$ cat src/rtl/counter_x.sv
// Three-channel 32-bit down-counter/timer with a shared control register.
// Each channel supports one-shot, periodic-pulse and square-wave modes.
module counter_x (
  input  logic        clk,
  input  logic        rst,
  input  logic        counter_we,
  input  logic [1:0]  counter_ch,
  input  logic [31:0] counter_val,
  output logic        counter0_out,
  output logic        counter1_out,
  output logic        counter2_out,
  output logic [31:0] counter_out
);

  // state | meaning
  // IDLE  | no reload loaded (or reload 0); out held at 0
  // COUNT | decrementing toward terminal count
  // DONE  | one-shot expired; out held at 1, count held at 0
  typedef enum logic [1:0] {IDLE, COUNT, DONE} state_t;

  localparam logic [1:0] MODE_ONESHOT  = 2'b00;
  localparam logic [1:0] MODE_PERIODIC = 2'b01;
  localparam logic [1:0] MODE_SQUARE   = 2'b10;
  localparam logic [1:0] MODE_RSVD     = 2'b11;
  localparam logic [1:0] SEL_CTRL      = 2'b11;

  logic [11:0] ctrl_q, ctrl_d;
  logic [31:0] reload_q [3];
  logic [31:0] reload_d [3];
  logic [31:0] count_q  [3];
  logic [31:0] count_d  [3];
  logic [2:0]  out_q, out_d;
  state_t      state_q  [3];
  state_t      state_d  [3];
  logic [1:0]  mode     [3];
  logic        en       [3];

  always_ff @(posedge clk or posedge rst) begin
    if (rst) begin
      ctrl_q <= '0;
      out_q  <= '0;
      for (int n = 0; n < 3; n++) begin
        reload_q[n] <= '0;
        count_q[n]  <= '0;
        state_q[n]  <= IDLE;
      end
    end else begin
      ctrl_q <= ctrl_d;
      out_q  <= out_d;
      for (int n = 0; n < 3; n++) begin
        reload_q[n] <= reload_d[n];
        count_q[n]  <= count_d[n];
        state_q[n]  <= state_d[n];
      end
    end
  end

  always_comb begin
    ctrl_d = ctrl_q;
    out_d  = out_q;
    if (counter_we && counter_ch == SEL_CTRL)
      ctrl_d = counter_val[11:0];

    for (int n = 0; n < 3; n++) begin
      reload_d[n] = reload_q[n];
      count_d[n]  = count_q[n];
      state_d[n]  = state_q[n];
      mode[n]     = ctrl_q[4*n +: 2];
      en[n]       = ctrl_q[4*n + 2];

      // A reload write wins over any count/terminal action this cycle.
      if (counter_we && counter_ch == 2'(n)) begin
        reload_d[n] = counter_val;
        count_d[n]  = counter_val;
        out_d[n]    = 1'b0;
        state_d[n]  = (counter_val != '0) ? COUNT : IDLE;
      end else begin
        case (state_q[n])
          COUNT: begin
            if (en[n] && mode[n] != MODE_RSVD) begin
              if (count_q[n] > 32'd1) begin
                count_d[n] = count_q[n] - 32'd1;
                if (mode[n] == MODE_PERIODIC)
                  out_d[n] = 1'b0;
              end else if (count_q[n] == 32'd1) begin
                case (mode[n])
                  MODE_ONESHOT: begin
                    count_d[n] = '0;
                    out_d[n]   = 1'b1;
                    state_d[n] = DONE;
                  end
                  MODE_PERIODIC: begin
                    count_d[n] = reload_q[n];
                    out_d[n]   = 1'b1;
                  end
                  MODE_SQUARE: begin
                    count_d[n] = reload_q[n];
                    out_d[n]   = ~out_q[n];
                  end
                  default: ;
                endcase
              end
            end
          end
          DONE: begin
            count_d[n] = '0;
            out_d[n]   = 1'b1;
          end
          default: out_d[n] = 1'b0;
        endcase
      end
    end
  end

  always_comb begin
    counter_out = '0;
    case (counter_ch)
      2'd0:    counter_out = count_q[0];
      2'd1:    counter_out = count_q[1];
      2'd2:    counter_out = count_q[2];
      default: counter_out = {20'b0, ctrl_q};
    endcase
  end

  assign counter0_out = out_q[0];
  assign counter1_out = out_q[1];
  assign counter2_out = out_q[2];

endmodule

$ cat config.mk
export PLATFORM = asap7
export DESIGN_NAME = counter_x
export DESIGN_NICKNAME = d
export VERILOG_FILES = /design/src/rtl/counter_x.sv
export SDC_FILE = /design/constraint.sdc
export NUM_CORES = 1
export LEC_CHECK = 0
export BUFFER_PORTS_ARGS = -buffer_cell BUFx3_ASAP7_75t_R
export CAP_MARGIN = 25
export CORE_MARGIN = 1
export CORE_UTILIZATION = 45
export CORNER = BC
export DETAILED_ROUTE_END_ITERATION = 7
export PLACE_DENSITY = 0.77
export SLEW_MARGIN = 20
export SYNTH_ARGS = -nofsm -noshare
export SYNTH_HDL_FRONTEND = slang
export SYNTH_SLANG_ARGS = --single-unit
$ cat constraint.sdc
# times in ps, capacitances in fF
create_clock -name clk -period 407 [get_ports clk]
set_input_delay 40.7 -clock clk [delete_from_list [all_inputs] [get_ports clk]]
set_output_delay 40.7 -clock clk [all_outputs]
set_load 0.5 [all_outputs]
==> impl_metrics.py, run 1 <==
metrics = {
    "outcome": {
        "status": "complete, no violations",
    },
    "floorplan": {
        "fp.dieH_um": 24.0,
        "dieWidth_um": 24.0,
        "std_cell_rows": 81,
        "start_util_pct": 45.4,
        "dieArea_sq_um": 577,
        "io_pins": 72,
        "core_sq_um": 481,
    },
    "synthesis": {
        "ys.flop_type": "DFFASRHQNx1",
        "ys_warn_count": 1,
        "synth.avg_cell_area_sq_um": 0.133,
        "syn_area_sq_um": 218,
        "yosysSeqAreaShare_pct": 37.0,
        "async_reset_ff_share_pct": 100,
        "ys_seq_elements": 213,
        "ys_types": 40,
        "syn_inst": 1637,
    },
    "worst_setup_path": {
        "slowest_stage": "DFFASRHQNx1",
        "start_kind": "flop",
        "cp.arrival_ps": 402,
        "crit_fanout": 36,
        "crit_type": "reg -> reg",
        "crit_top_cell": "AND4x1",
        "endpoint_kind": "flop",
        "critPathMaxStageDelay_ps": 61,
        "required_ps": 467,
        "cp_cell_sequence": "AND4x1 -> AND4x1 -> AO21x2 -> AND2x2 -> BUFx3 -> NAND2x1 -> OA21x2",
    },
    "power": {
        "powerDensity_nw_per_um2": 15500,
        "p_sw_share_pct": 37.1,
        "clkPwrFrac_pct": 18.9,
        "seq_power_share_pct": 40.2,
        "ir_drop_mv": 7.22,
        "leakagePower_nw": 126,
        "p_switching_mw": 1.36,
        "power_frac_comb_pct": 41.0,
        "internal_power_mw": 2.30,
    },
    "finish": {
        "drive_gt1_share_pct": 27.9,
        "design_area_sq_um": 237,
        "antenna-diode-count": 0,
        "n_fill_cell": 2371,
        "final_nets": 1871,
        "syn_to_final_growth_pct": 8.47,
    },
    "sta": {
        "finalCritPeriodShare_pct": 84.1,
        "tns_ps": 0,
        "maxClockFrequency_mhz": 2920,
        "hold_viol": 0,
        "slew_headroom_pct": 46.8,
        "drv_slew": 0,
        "min_period_ps": 342,
        "setup_viol": 0,
        "rsz0062_at_grt": "false",
        "tightestPinTransition_ps": 170,
        "clock_skew_ps": 7.22,
    },
    "routing": {
        "drt_wl_total_um": 5670,
        "wl_per_cell_um": 2.83,
        "dr.pass1.iters": 6,
        "vias": 17000,
        "drtIter0Drc": 450,
        "viasPerCell": 8.48,
        "drc": 0,
        "drtAntennaViolNets": 0,
    },
    "clock_tree": {
        "cts_sinks": 213,
        "clockRootBuffer": "BUFx8",
        "cts.clk_slew.worst_paths_ps": 16,
        "cts_tree": "built",
        "clk_latency_ps": 65,
        "clock_path_buffers": 3,
        "cts_buffers": 14,
        "htreeDepth": 1,
    },
    "min_path": {
        "hp-class": "in -> reg",
    },
    "placement": {
        "dpl.hpwl_um": 4000,
        "place_area_sq_um": 229,
        "portBuffers": 71,
        "finalWeightedCongestion": 0.625,
    },
    "grt": {
        "grt_pass1_wl_um": 8400,
        "first_global_vias": 14200,
        "grt_usage_pct": 11.4,
        "grt-ovfl-total": 0,
        "grt_max_degree": 76,
    },
    "run": {
        "cap_violations": 0,
    },
}
area by class of cell:
| class | count | area (sq um) | share of cell area [%] |
|---|---|---|---|
| multi-input combinational | 1154 | 120 | 50.8 |
| tap | 162 | 4.72 | 2.00 |
| clock buffer | 21 | 5.54 | 2.34 |
| tie | 213 | 9.32 | 3.94 |
| timing repair buffer | 119 | 10.5 | 4.42 |
| sequential | 213 | 80.7 | 34.1 |
| clock inverter | 3 | 0.539 | 0.228 |
| inverter | 119 | 5.25 | 2.22 |
timing repair:
action	CTS	global route
gates resized for setup	0	0
setup buffers	0	0
endpoints found under the hold margin	39	4
hold buffers	21	4
critical path: cells and delay by family (launching register included):
family	cells	cell delay (ps)
AOI/OAI and AO/OA	2	44
buffers and inverters	1	31
DFF	1	61
and+or+nand+nor	4	177
worst paths after layout:
path	from	endpoint	depth (start not counted)	slack [ps]
worst max-delay path	count_q[33]	count_q[38]	7	65
worst min-delay path	counter_val[9]	reload_q[9]	2	1
worst max register to register	count_q[33]	count_q[38]	7	65
worst min register to register	count_q[74]	count_q[74]	1	44
max in group asynchronous	rst	count_q[6]	4	275
min in group asynchronous	rst	reload_q[55]	3	11
per-layer routing:
| layer | up-vias | routed length [um] | GRT usage (%) | part of all wire [%] |
|---|---|---|---|---|
| M6 | 2 | 0 | 0 | 0 |
| M7 | - | 2 | 0 | 0.035 |
| M3 | 1550 | 2800 | 23.1 | 49 |
| M4 | 114 | 794 | 2.43 | 14 |
| M2 | 9416 | 1920 | 27.9 | 34 |
| M5 | 2 | 151 | 2.09 | 2.7 |
| M1 | 5907 | - | - | - |
power by group through the flow:
stage / Clock, mW / Sequential, mW / Combinational, mW
6_report: 0.690 / 1.47 / 1.50
4_1_cts: 0.691 / 1.46 / 1.49
5_1_grt: 0.712 / 1.48 / 1.55
3_3_place_gp: 0 / 1.47 / 1.46
2_1_floorplan: 0 / 1.31 / 1.46
3_5_place_dp: 0 / 1.48 / 1.48
cells in the mapped netlist (all sizes together) (28+ instances only):
library cell  count  area [sq um]
NOR2             55          4.81
NAND2           150          13.1
OAI21            34          3.97
BUF             150          12.1
OA21            150          15.3
INV             119          5.21
DFFASRHQN       213          80.7
AND4             64          6.56
AND3             88          7.71
XNOR2            49          7.86
OR3              41          3.59
AO32             29          3.38
AO21            158          13.8
AOI22            31          4.52
OA211            28          3.27
AND2             57          5.10
OR2              53          4.64
AOI21            52          6.07
sequential cells by signal, indices dropped and copies added (netlist names):
| name | count |
|---|---|
| reload_q | 96 |
| ctrl_q | 12 |
| state_q | 6 |
| out_q | 3 |
| count_q | 96 |
cells by family (layout without fill, tap and decap cells):
group / count (synthesis) / count (layout) / synth area share (%)
simple gates: 552 / 552 / 23.5
compound gates: 532 / 532 / 26.4
buf+inv: 269 / 262 / 7.94
flops: 213 / 213 / 37.0
xor+xnor: 70 / 70 / 5.14
other cells: 1 / 213 / 0.0200
through the flow:
step | hold slack [ps] | power [mW] | util (%) | setup WS (ps) | cells
after floorplan | 40.9 | 2.77 | - | 158 | 1849
after global placement | 43.3 | 2.93 | 47.6 | 85.6 | 1955
after detailed placement | 43.7 | 2.95 | 47.6 | 79.2 | 1955
after CTS | 0.198 | 3.64 | 49.2 | 72.8 | 2000
after global routing | 0.265 | 3.75 | 49.3 | 56.2 | 2004
final | 1.11 | 3.66 | 49.3 | 64.8 | 2004
layout by cell type (no fill, tap or decap), types with 9 or more instances in the layout:
master       synthesis  layout
AND2x2              55      55
AND3x1              87      87
AND4x1              62      62
AND5x1              22      22
AO21x1             157     157
AO221x1              9       9
AO22x1              14      14
AO32x1              29      29
AOI21x1             52      52
AOI22x1             31      31
BUFx16f              0      12
BUFx2              117      25
BUFx3               22      87
DFFASRHQNx1        213     213
INVx1              119     118
NAND2x1            150     150
NOR2x1              55      55
OA211x2             28      28
OA21x2             150     150
OAI21x1             34      34
OAI22x1             20      20
OR2x2               53      53
OR3x1               41      39
OR4x1                9       9
TIEHIx1              1     213
XNOR2x2             49      49
XOR2x2              21      21
Power figures use the tool's default switching activity.
==> run 2, diff against run 1 <==
--- a/config.mk
+++ b/config.mk
@@ -11,7 +11,7 @@
 export CORE_UTILIZATION = 45
 export CORNER = BC
 export DETAILED_ROUTE_END_ITERATION = 7
-export PLACE_DENSITY = 0.77
+export PLACE_DENSITY = 0.75
 export SLEW_MARGIN = 20
 export SYNTH_ARGS = -nofsm -noshare
 export SYNTH_HDL_FRONTEND = slang
==> constraint.sdc (replaced) <==
# times in ps, capacitances in fF
create_clock -name clk -period 355 [get_ports clk]
set_input_delay 35.5 -clock clk [delete_from_list [all_inputs] [get_ports clk]]
set_output_delay 35.5 -clock clk [all_outputs]
set_load 0.5 [all_outputs]
==> impl_metrics.py, run 2 (same netlist as run 1, synthesis figures left out) <==
metrics = {
    "outcome": {
        "status": "complete, no violations",
    },
    "floorplan": {
        "dieWidth_um": 24.0,
        "start_util_pct": 45.4,
        "std_cell_rows": 81,
        "io_pins": 72,
        "core_sq_um": 481,
        "dieArea_sq_um": 577,
        "fp.dieH_um": 24.0,
    },
    "finish": {
        "stdcell_count": 2025,
        "n_fill_cell": 2388,
        "reg_top3": "count_q x96, reload_q x96, ctrl_q x12",
        "final_cell_mix": "213 x DFFASRHQNx1, 213 x TIEHIx1, 157 x AO21x1",
        "utilization_pct": 49.6,
        "regArea_sq_um": 80.7,
        "syn_to_final_growth_pct": 9.15,
        "antenna-diode-count": 0,
        "multi_input_area_sq_um": 120,
        "drive_gt1_share_pct": 28.7,
        "final_nets": 1893,
    },
    "worst_setup_path": {
        "crit_top_cell": "AND4x1",
        "cp.arrival_ps": 363,
        "critPathMaxStageDelay_ps": 55,
        "worst-path-buf-inv": 0,
        "required_ps": 413,
        "rrSetupSlack_ps": 50,
        "crit_type": "reg -> reg",
        "path_delay_family": "simple AND/OR/NAND/NOR gates",
        "slowest_stage": "DFFASRHQNx1",
        "endpoint_kind": "flop",
        "cp_cell_sequence": "AND4x1 -> AND5x1 -> AND4x1 -> OR2x2 -> NOR2x1 -> AO21x1",
        "crit_fanout": 22,
        "start_kind": "flop",
    },
    "sta": {
        "drv_slew": 0,
        "whs_ps": 2.43,
        "clock_skew_ps": 7.25,
        "tightestPinTransition_ps": 168,
        "min_period_ps": 305,
        "slew_headroom_pct": 47.6,
        "maxClockFrequency_mhz": 3280,
        "hold_viol": 0,
        "tns_ps": 0,
        "setup_viol": 0,
        "finalCritPeriodShare_pct": 85.9,
        "rsz0062_at_grt": "false",
    },
    "clock_tree": {
        "cts_sinks": 213,
        "cts_buffers": 14,
        "clock_path_buffers": 3,
        "cts_setup_buffers": 0,
        "cts_tree": "built",
        "clk_latency_ps": 66,
        "cts_resized": 0,
        "postCtsHoldBufs": 33,
        "cts.clk_slew.worst_paths_ps": 22,
        "clockRootBuffer": "BUFx8",
        "htreeDepth": 1,
    },
    "grt": {
        "grtUsagem2_pct": 28.1,
        "grt-ovfl-total": 0,
        "first_global_vias": 14300,
        "grt_usage_pct": 11.6,
        "grt_pass1_wl_um": 8500,
        "use_m3_pct": 23.5,
        "grt_max_degree": 85,
        "use_m4_pct": 2.89,
        "busiest_layer": "M2",
    },
    "routing": {
        "dr.pass1.iters": 4,
        "drc": 0,
        "vias": 17200,
        "drtAntennaViolNets": 0,
        "wl_per_cell_um": 2.85,
        "viasPerCell": 8.50,
        "drt_wl_total_um": 5780,
        "drtIter0Drc": 526,
    },
    "min_path": {
        "hp-class": "in -> reg",
    },
    "power": {
        "powerDensity_nw_per_um2": 17500,
        "finalPower_mw": 4.16,
        "leakagePower_nw": 127,
        "ir_drop_mv": 9.94,
    },
    "run": {
        "cap_violations": 0,
    },
    "placement": {
        "finalWeightedCongestion": 0.630,
        "dpl.cell_count": 1967,
        "dpl.hpwl_um": 4060,
        "portBuffers": 71,
    },
}
-- run 2: cell types whose count changed in the layout (fill, tap and decap cells not counted), sizes merged --
cell	change
CKINVDC	-1
BUF	+19
INV	+3
-- run 2: final timing paths --
kind | depth (start not counted) | startpoint | endpoint
min in group asynchronous | 4 | rst | reload_q[55]
setup / recovery | 6 | count_q[19] | count_q[27]
max in group asynchronous | 5 | rst | reload_q[70]
hold reg to reg | 1 | count_q[67] | count_q[67]
setup reg to reg | 6 | count_q[19] | count_q[27]
hold / removal | 3 | counter_val[16] | reload_q[48]
-- run 2: power breakdown --
group	leakage [nW]	switching, mW	internal [mW]
registers	25.7	0.450	1.21
clock network	5.20	0.347	0.396
logic	96.5	0.762	0.996
-- run 2: area by class of cell --
cell class	count	share of cell area, %
clock inverter	5	0.184
timing repair buffer	141	5.31
tap	162	1.98
sequential	213	33.9
tie	213	3.91
inverter	119	2.20
multi-input combinational	1154	50.4
clock buffer	18	2.06
-- run 2: tightest hold or removal path, stage by stage --
cell and delay [ps]:
BUFx2 10, BUFx3 17, OA21x2 19
-- run 2: metrics by stage --
stage               instance area [sq um]  setup WS, ps
finish                                238          50.0
global route                          238          46.3
CTS                                   238          53.1
detailed placement                    230          54.9
global placement                      230          59.6
floorplan                             228           106
-- run 2: per-layer routing --
layer  wire length (um)  vias up  part of all wire (%)
M4                  821      150                    14
M3                 2870     1579                    50
M5                  139        5                   2.4
M1                    -     5950                     -
M2                 1940     9522                    34
M6                    0        4                     0
M7                    5        -                 0.087
==> run 3, diff against run 2 <==
--- a/config.mk
+++ b/config.mk
@@ -10,6 +10,7 @@
 export CORE_MARGIN = 1
 export CORE_UTILIZATION = 45
 export CORNER = BC
+export CTS_CLUSTER_DIAMETER = 10
 export DETAILED_ROUTE_END_ITERATION = 7
 export PLACE_DENSITY = 0.75
 export SLEW_MARGIN = 20
==> constraint.sdc (replaced) <==
# times in ps, capacitances in fF
create_clock -name clk -period 310 [get_ports clk]
set_input_delay 31 -clock clk [delete_from_list [all_inputs] [get_ports clk]]
set_output_delay 31 -clock clk [all_outputs]
set_load 0.5 [all_outputs]
==> impl_metrics.py, run 3 (same netlist as run 1, synthesis figures left out) <==
metrics = {
    "finish": {
        "stdcell_count": 2074,
        "antenna-diode-count": 0,
        "drive_gt1_share_pct": 30.5,
        "design_area_sq_um": 242,
        "syn_to_final_growth_pct": 11.0,
        "utilization_pct": 50.4,
        "final_nets": 1942,
        "final_cell_mix": "213 x DFFASRHQNx1, 213 x TIEHIx1, 157 x AO21x1",
        "n_fill_cell": 2477,
        "reg_top3": "count_q x96, reload_q x96, ctrl_q x12",
    },
    "clock_tree": {
        "cts_sinks": 213,
        "cts_tree": "built",
        "clk_latency_ps": 66,
        "htreeDepth": 1,
        "clockRootBuffer": "BUFx8",
        "clock_path_buffers": 3,
        "cts_resized": 0,
        "cts.clk_slew.worst_paths_ps": 15,
        "cts_setup_buffers": 0,
        "cts_buffers": 15,
    },
    "placement": {
        "portBuffers": 71,
        "place_area_sq_um": 233,
        "finalWeightedCongestion": 0.634,
        "dpl.cell_count": 2001,
        "dpl.hpwl_um": 4220,
        "post-place-ws_ps": 39.5,
    },
    "worst_setup_path": {
        "start_kind": "flop",
        "cp.arrival_ps": 344,
        "endpoint_kind": "flop",
        "required_ps": 368,
        "crit_fanout": 22,
        "crit_type": "reg -> reg",
    },
    "sta": {
        "tns_ps": 0,
        "maxClockFrequency_mhz": 3500,
        "clock_skew_ps": 5.75,
        "setup_viol": 0,
        "drv_slew": 0,
        "hold_viol": 1,
        "tightestPinTransition_ps": 190,
        "slew_headroom_pct": 40.5,
        "finalCritPeriodShare_pct": 92.2,
        "rsz0062_at_grt": "false",
        "whs_ps": -0.0337,
        "worst_slack_ps": 24.3,
        "min_period_ps": 286,
    },
    "grt": {
        "grt_max_degree": 68,
        "grt_usage_pct": 12.1,
        "grt-ovfl-total": 0,
        "first_global_vias": 15100,
        "grt_pass1_wl_um": 8840,
    },
    "routing": {
        "wl_m4_um": 849,
        "dr_wl_m3_um": 3020,
        "routedLengthm2_um": 1950,
        "vias": 17600,
        "viasPerCell": 8.51,
        "dr.pass1.iters": 7,
        "drtAntennaViolNets": 0,
        "drt_wl_total_um": 5960,
        "wl_per_cell_um": 2.87,
        "drc": 0,
        "drtIter0Drc": 537,
    },
    "min_path": {
        "hp-class": "in -> reg",
    },
    "floorplan": {
        "dieArea_sq_um": 577,
        "io_pins": 72,
        "start_util_pct": 45.4,
        "core_sq_um": 481,
        "dieWidth_um": 24.0,
        "std_cell_rows": 81,
        "fp.dieH_um": 24.0,
    },
    "power": {
        "p_sw_share_pct": 37.1,
        "internal_power_mw": 3.08,
        "powerDensity_nw_per_um2": 20200,
        "leakagePower_nw": 131,
        "seq_power_share_pct": 36.7,
        "p_switching_mw": 1.82,
        "finalPower_mw": 4.90,
        "ir_drop_mv": 13.3,
        "clkPwrFrac_pct": 17.9,
        "power_frac_comb_pct": 45.4,
    },
    "run": {
        "cap_violations": 0,
    },
    "outcome": {
        "status": "finished with violations",
        "violations": "hold timing",
    },
}
run 3: cell count changes in the layout (fill, tap and decap cells not counted):
cell and delta:
BUFx2 +16, BUFx8 +2, BUFx16f -1, INVx4 -2, BUFx3 +34
run 3: layout make-up:
type	instances	area [sq um]	share of cell area, %
Clock inverter	3	0.262	0.108
Sequential cell	213	80.7	33.3
Tap cell	162	4.72	1.95
Clock buffer	21	5.34	2.20
Timing Repair Buffer	189	16.4	6.77
Inverter	119	5.25	2.17
Multi-Input combinational cell	1154	120	49.6
Tie cell	213	9.32	3.85
run 3: worst max-delay path, cell delays in order (launching register included):
cell         delay [ps]
DFFASRHQNx1          57
AND4x1               36
AND5x1               41
AND4x1               34
OR2x2                42
NOR2x1               13
BUFx3                25
AO21x1               22
run 3: what timing repair did:
action	4_1_cts	5_1_grt
endpoints found under the hold margin	218	1
endpoints found under the setup margin	0	0
hold buffers	48	1
run 3: path summary, 6_finish.rpt:
path / from / slack [ps] / cells past startpoint / endpoint
min in group asynchronous: rst / 1 / 4 / count_q[55]
worst max-delay path: count_q[18] / 24 / 7 / count_q[20]
worst min register to register: state_q[1] / 45 / 1 / state_q[1]
worst min-delay path: counter_val[21] / -0.03 / 3 / reload_q[85]
max in group asynchronous: rst / 167 / 5 / out_q[0]
worst max register to register: count_q[18] / 24 / 7 / count_q[20]
run 3: routing by layer:
metal | share of wire (%) | global-route usage (%)
M2 | 33 | 28.2
M3 | 51 | 25.5
M4 | 14 | 2.92
M5 | 2.5 | 2.07
M6 | 0.017 | 0
M7 | 0 | 0
run 3: power by group through the flow:
stage          sequential [mW]  clock, mW  combinational [mW]
6_report                  1.80      0.877                2.22
5_1_grt                   1.81      0.908                2.30
4_1_cts                   1.79      0.877                2.20
3_5_place_dp              1.81          0                2.18
3_3_place_gp              1.80          0                2.16
2_1_floorplan             1.72          0                1.92
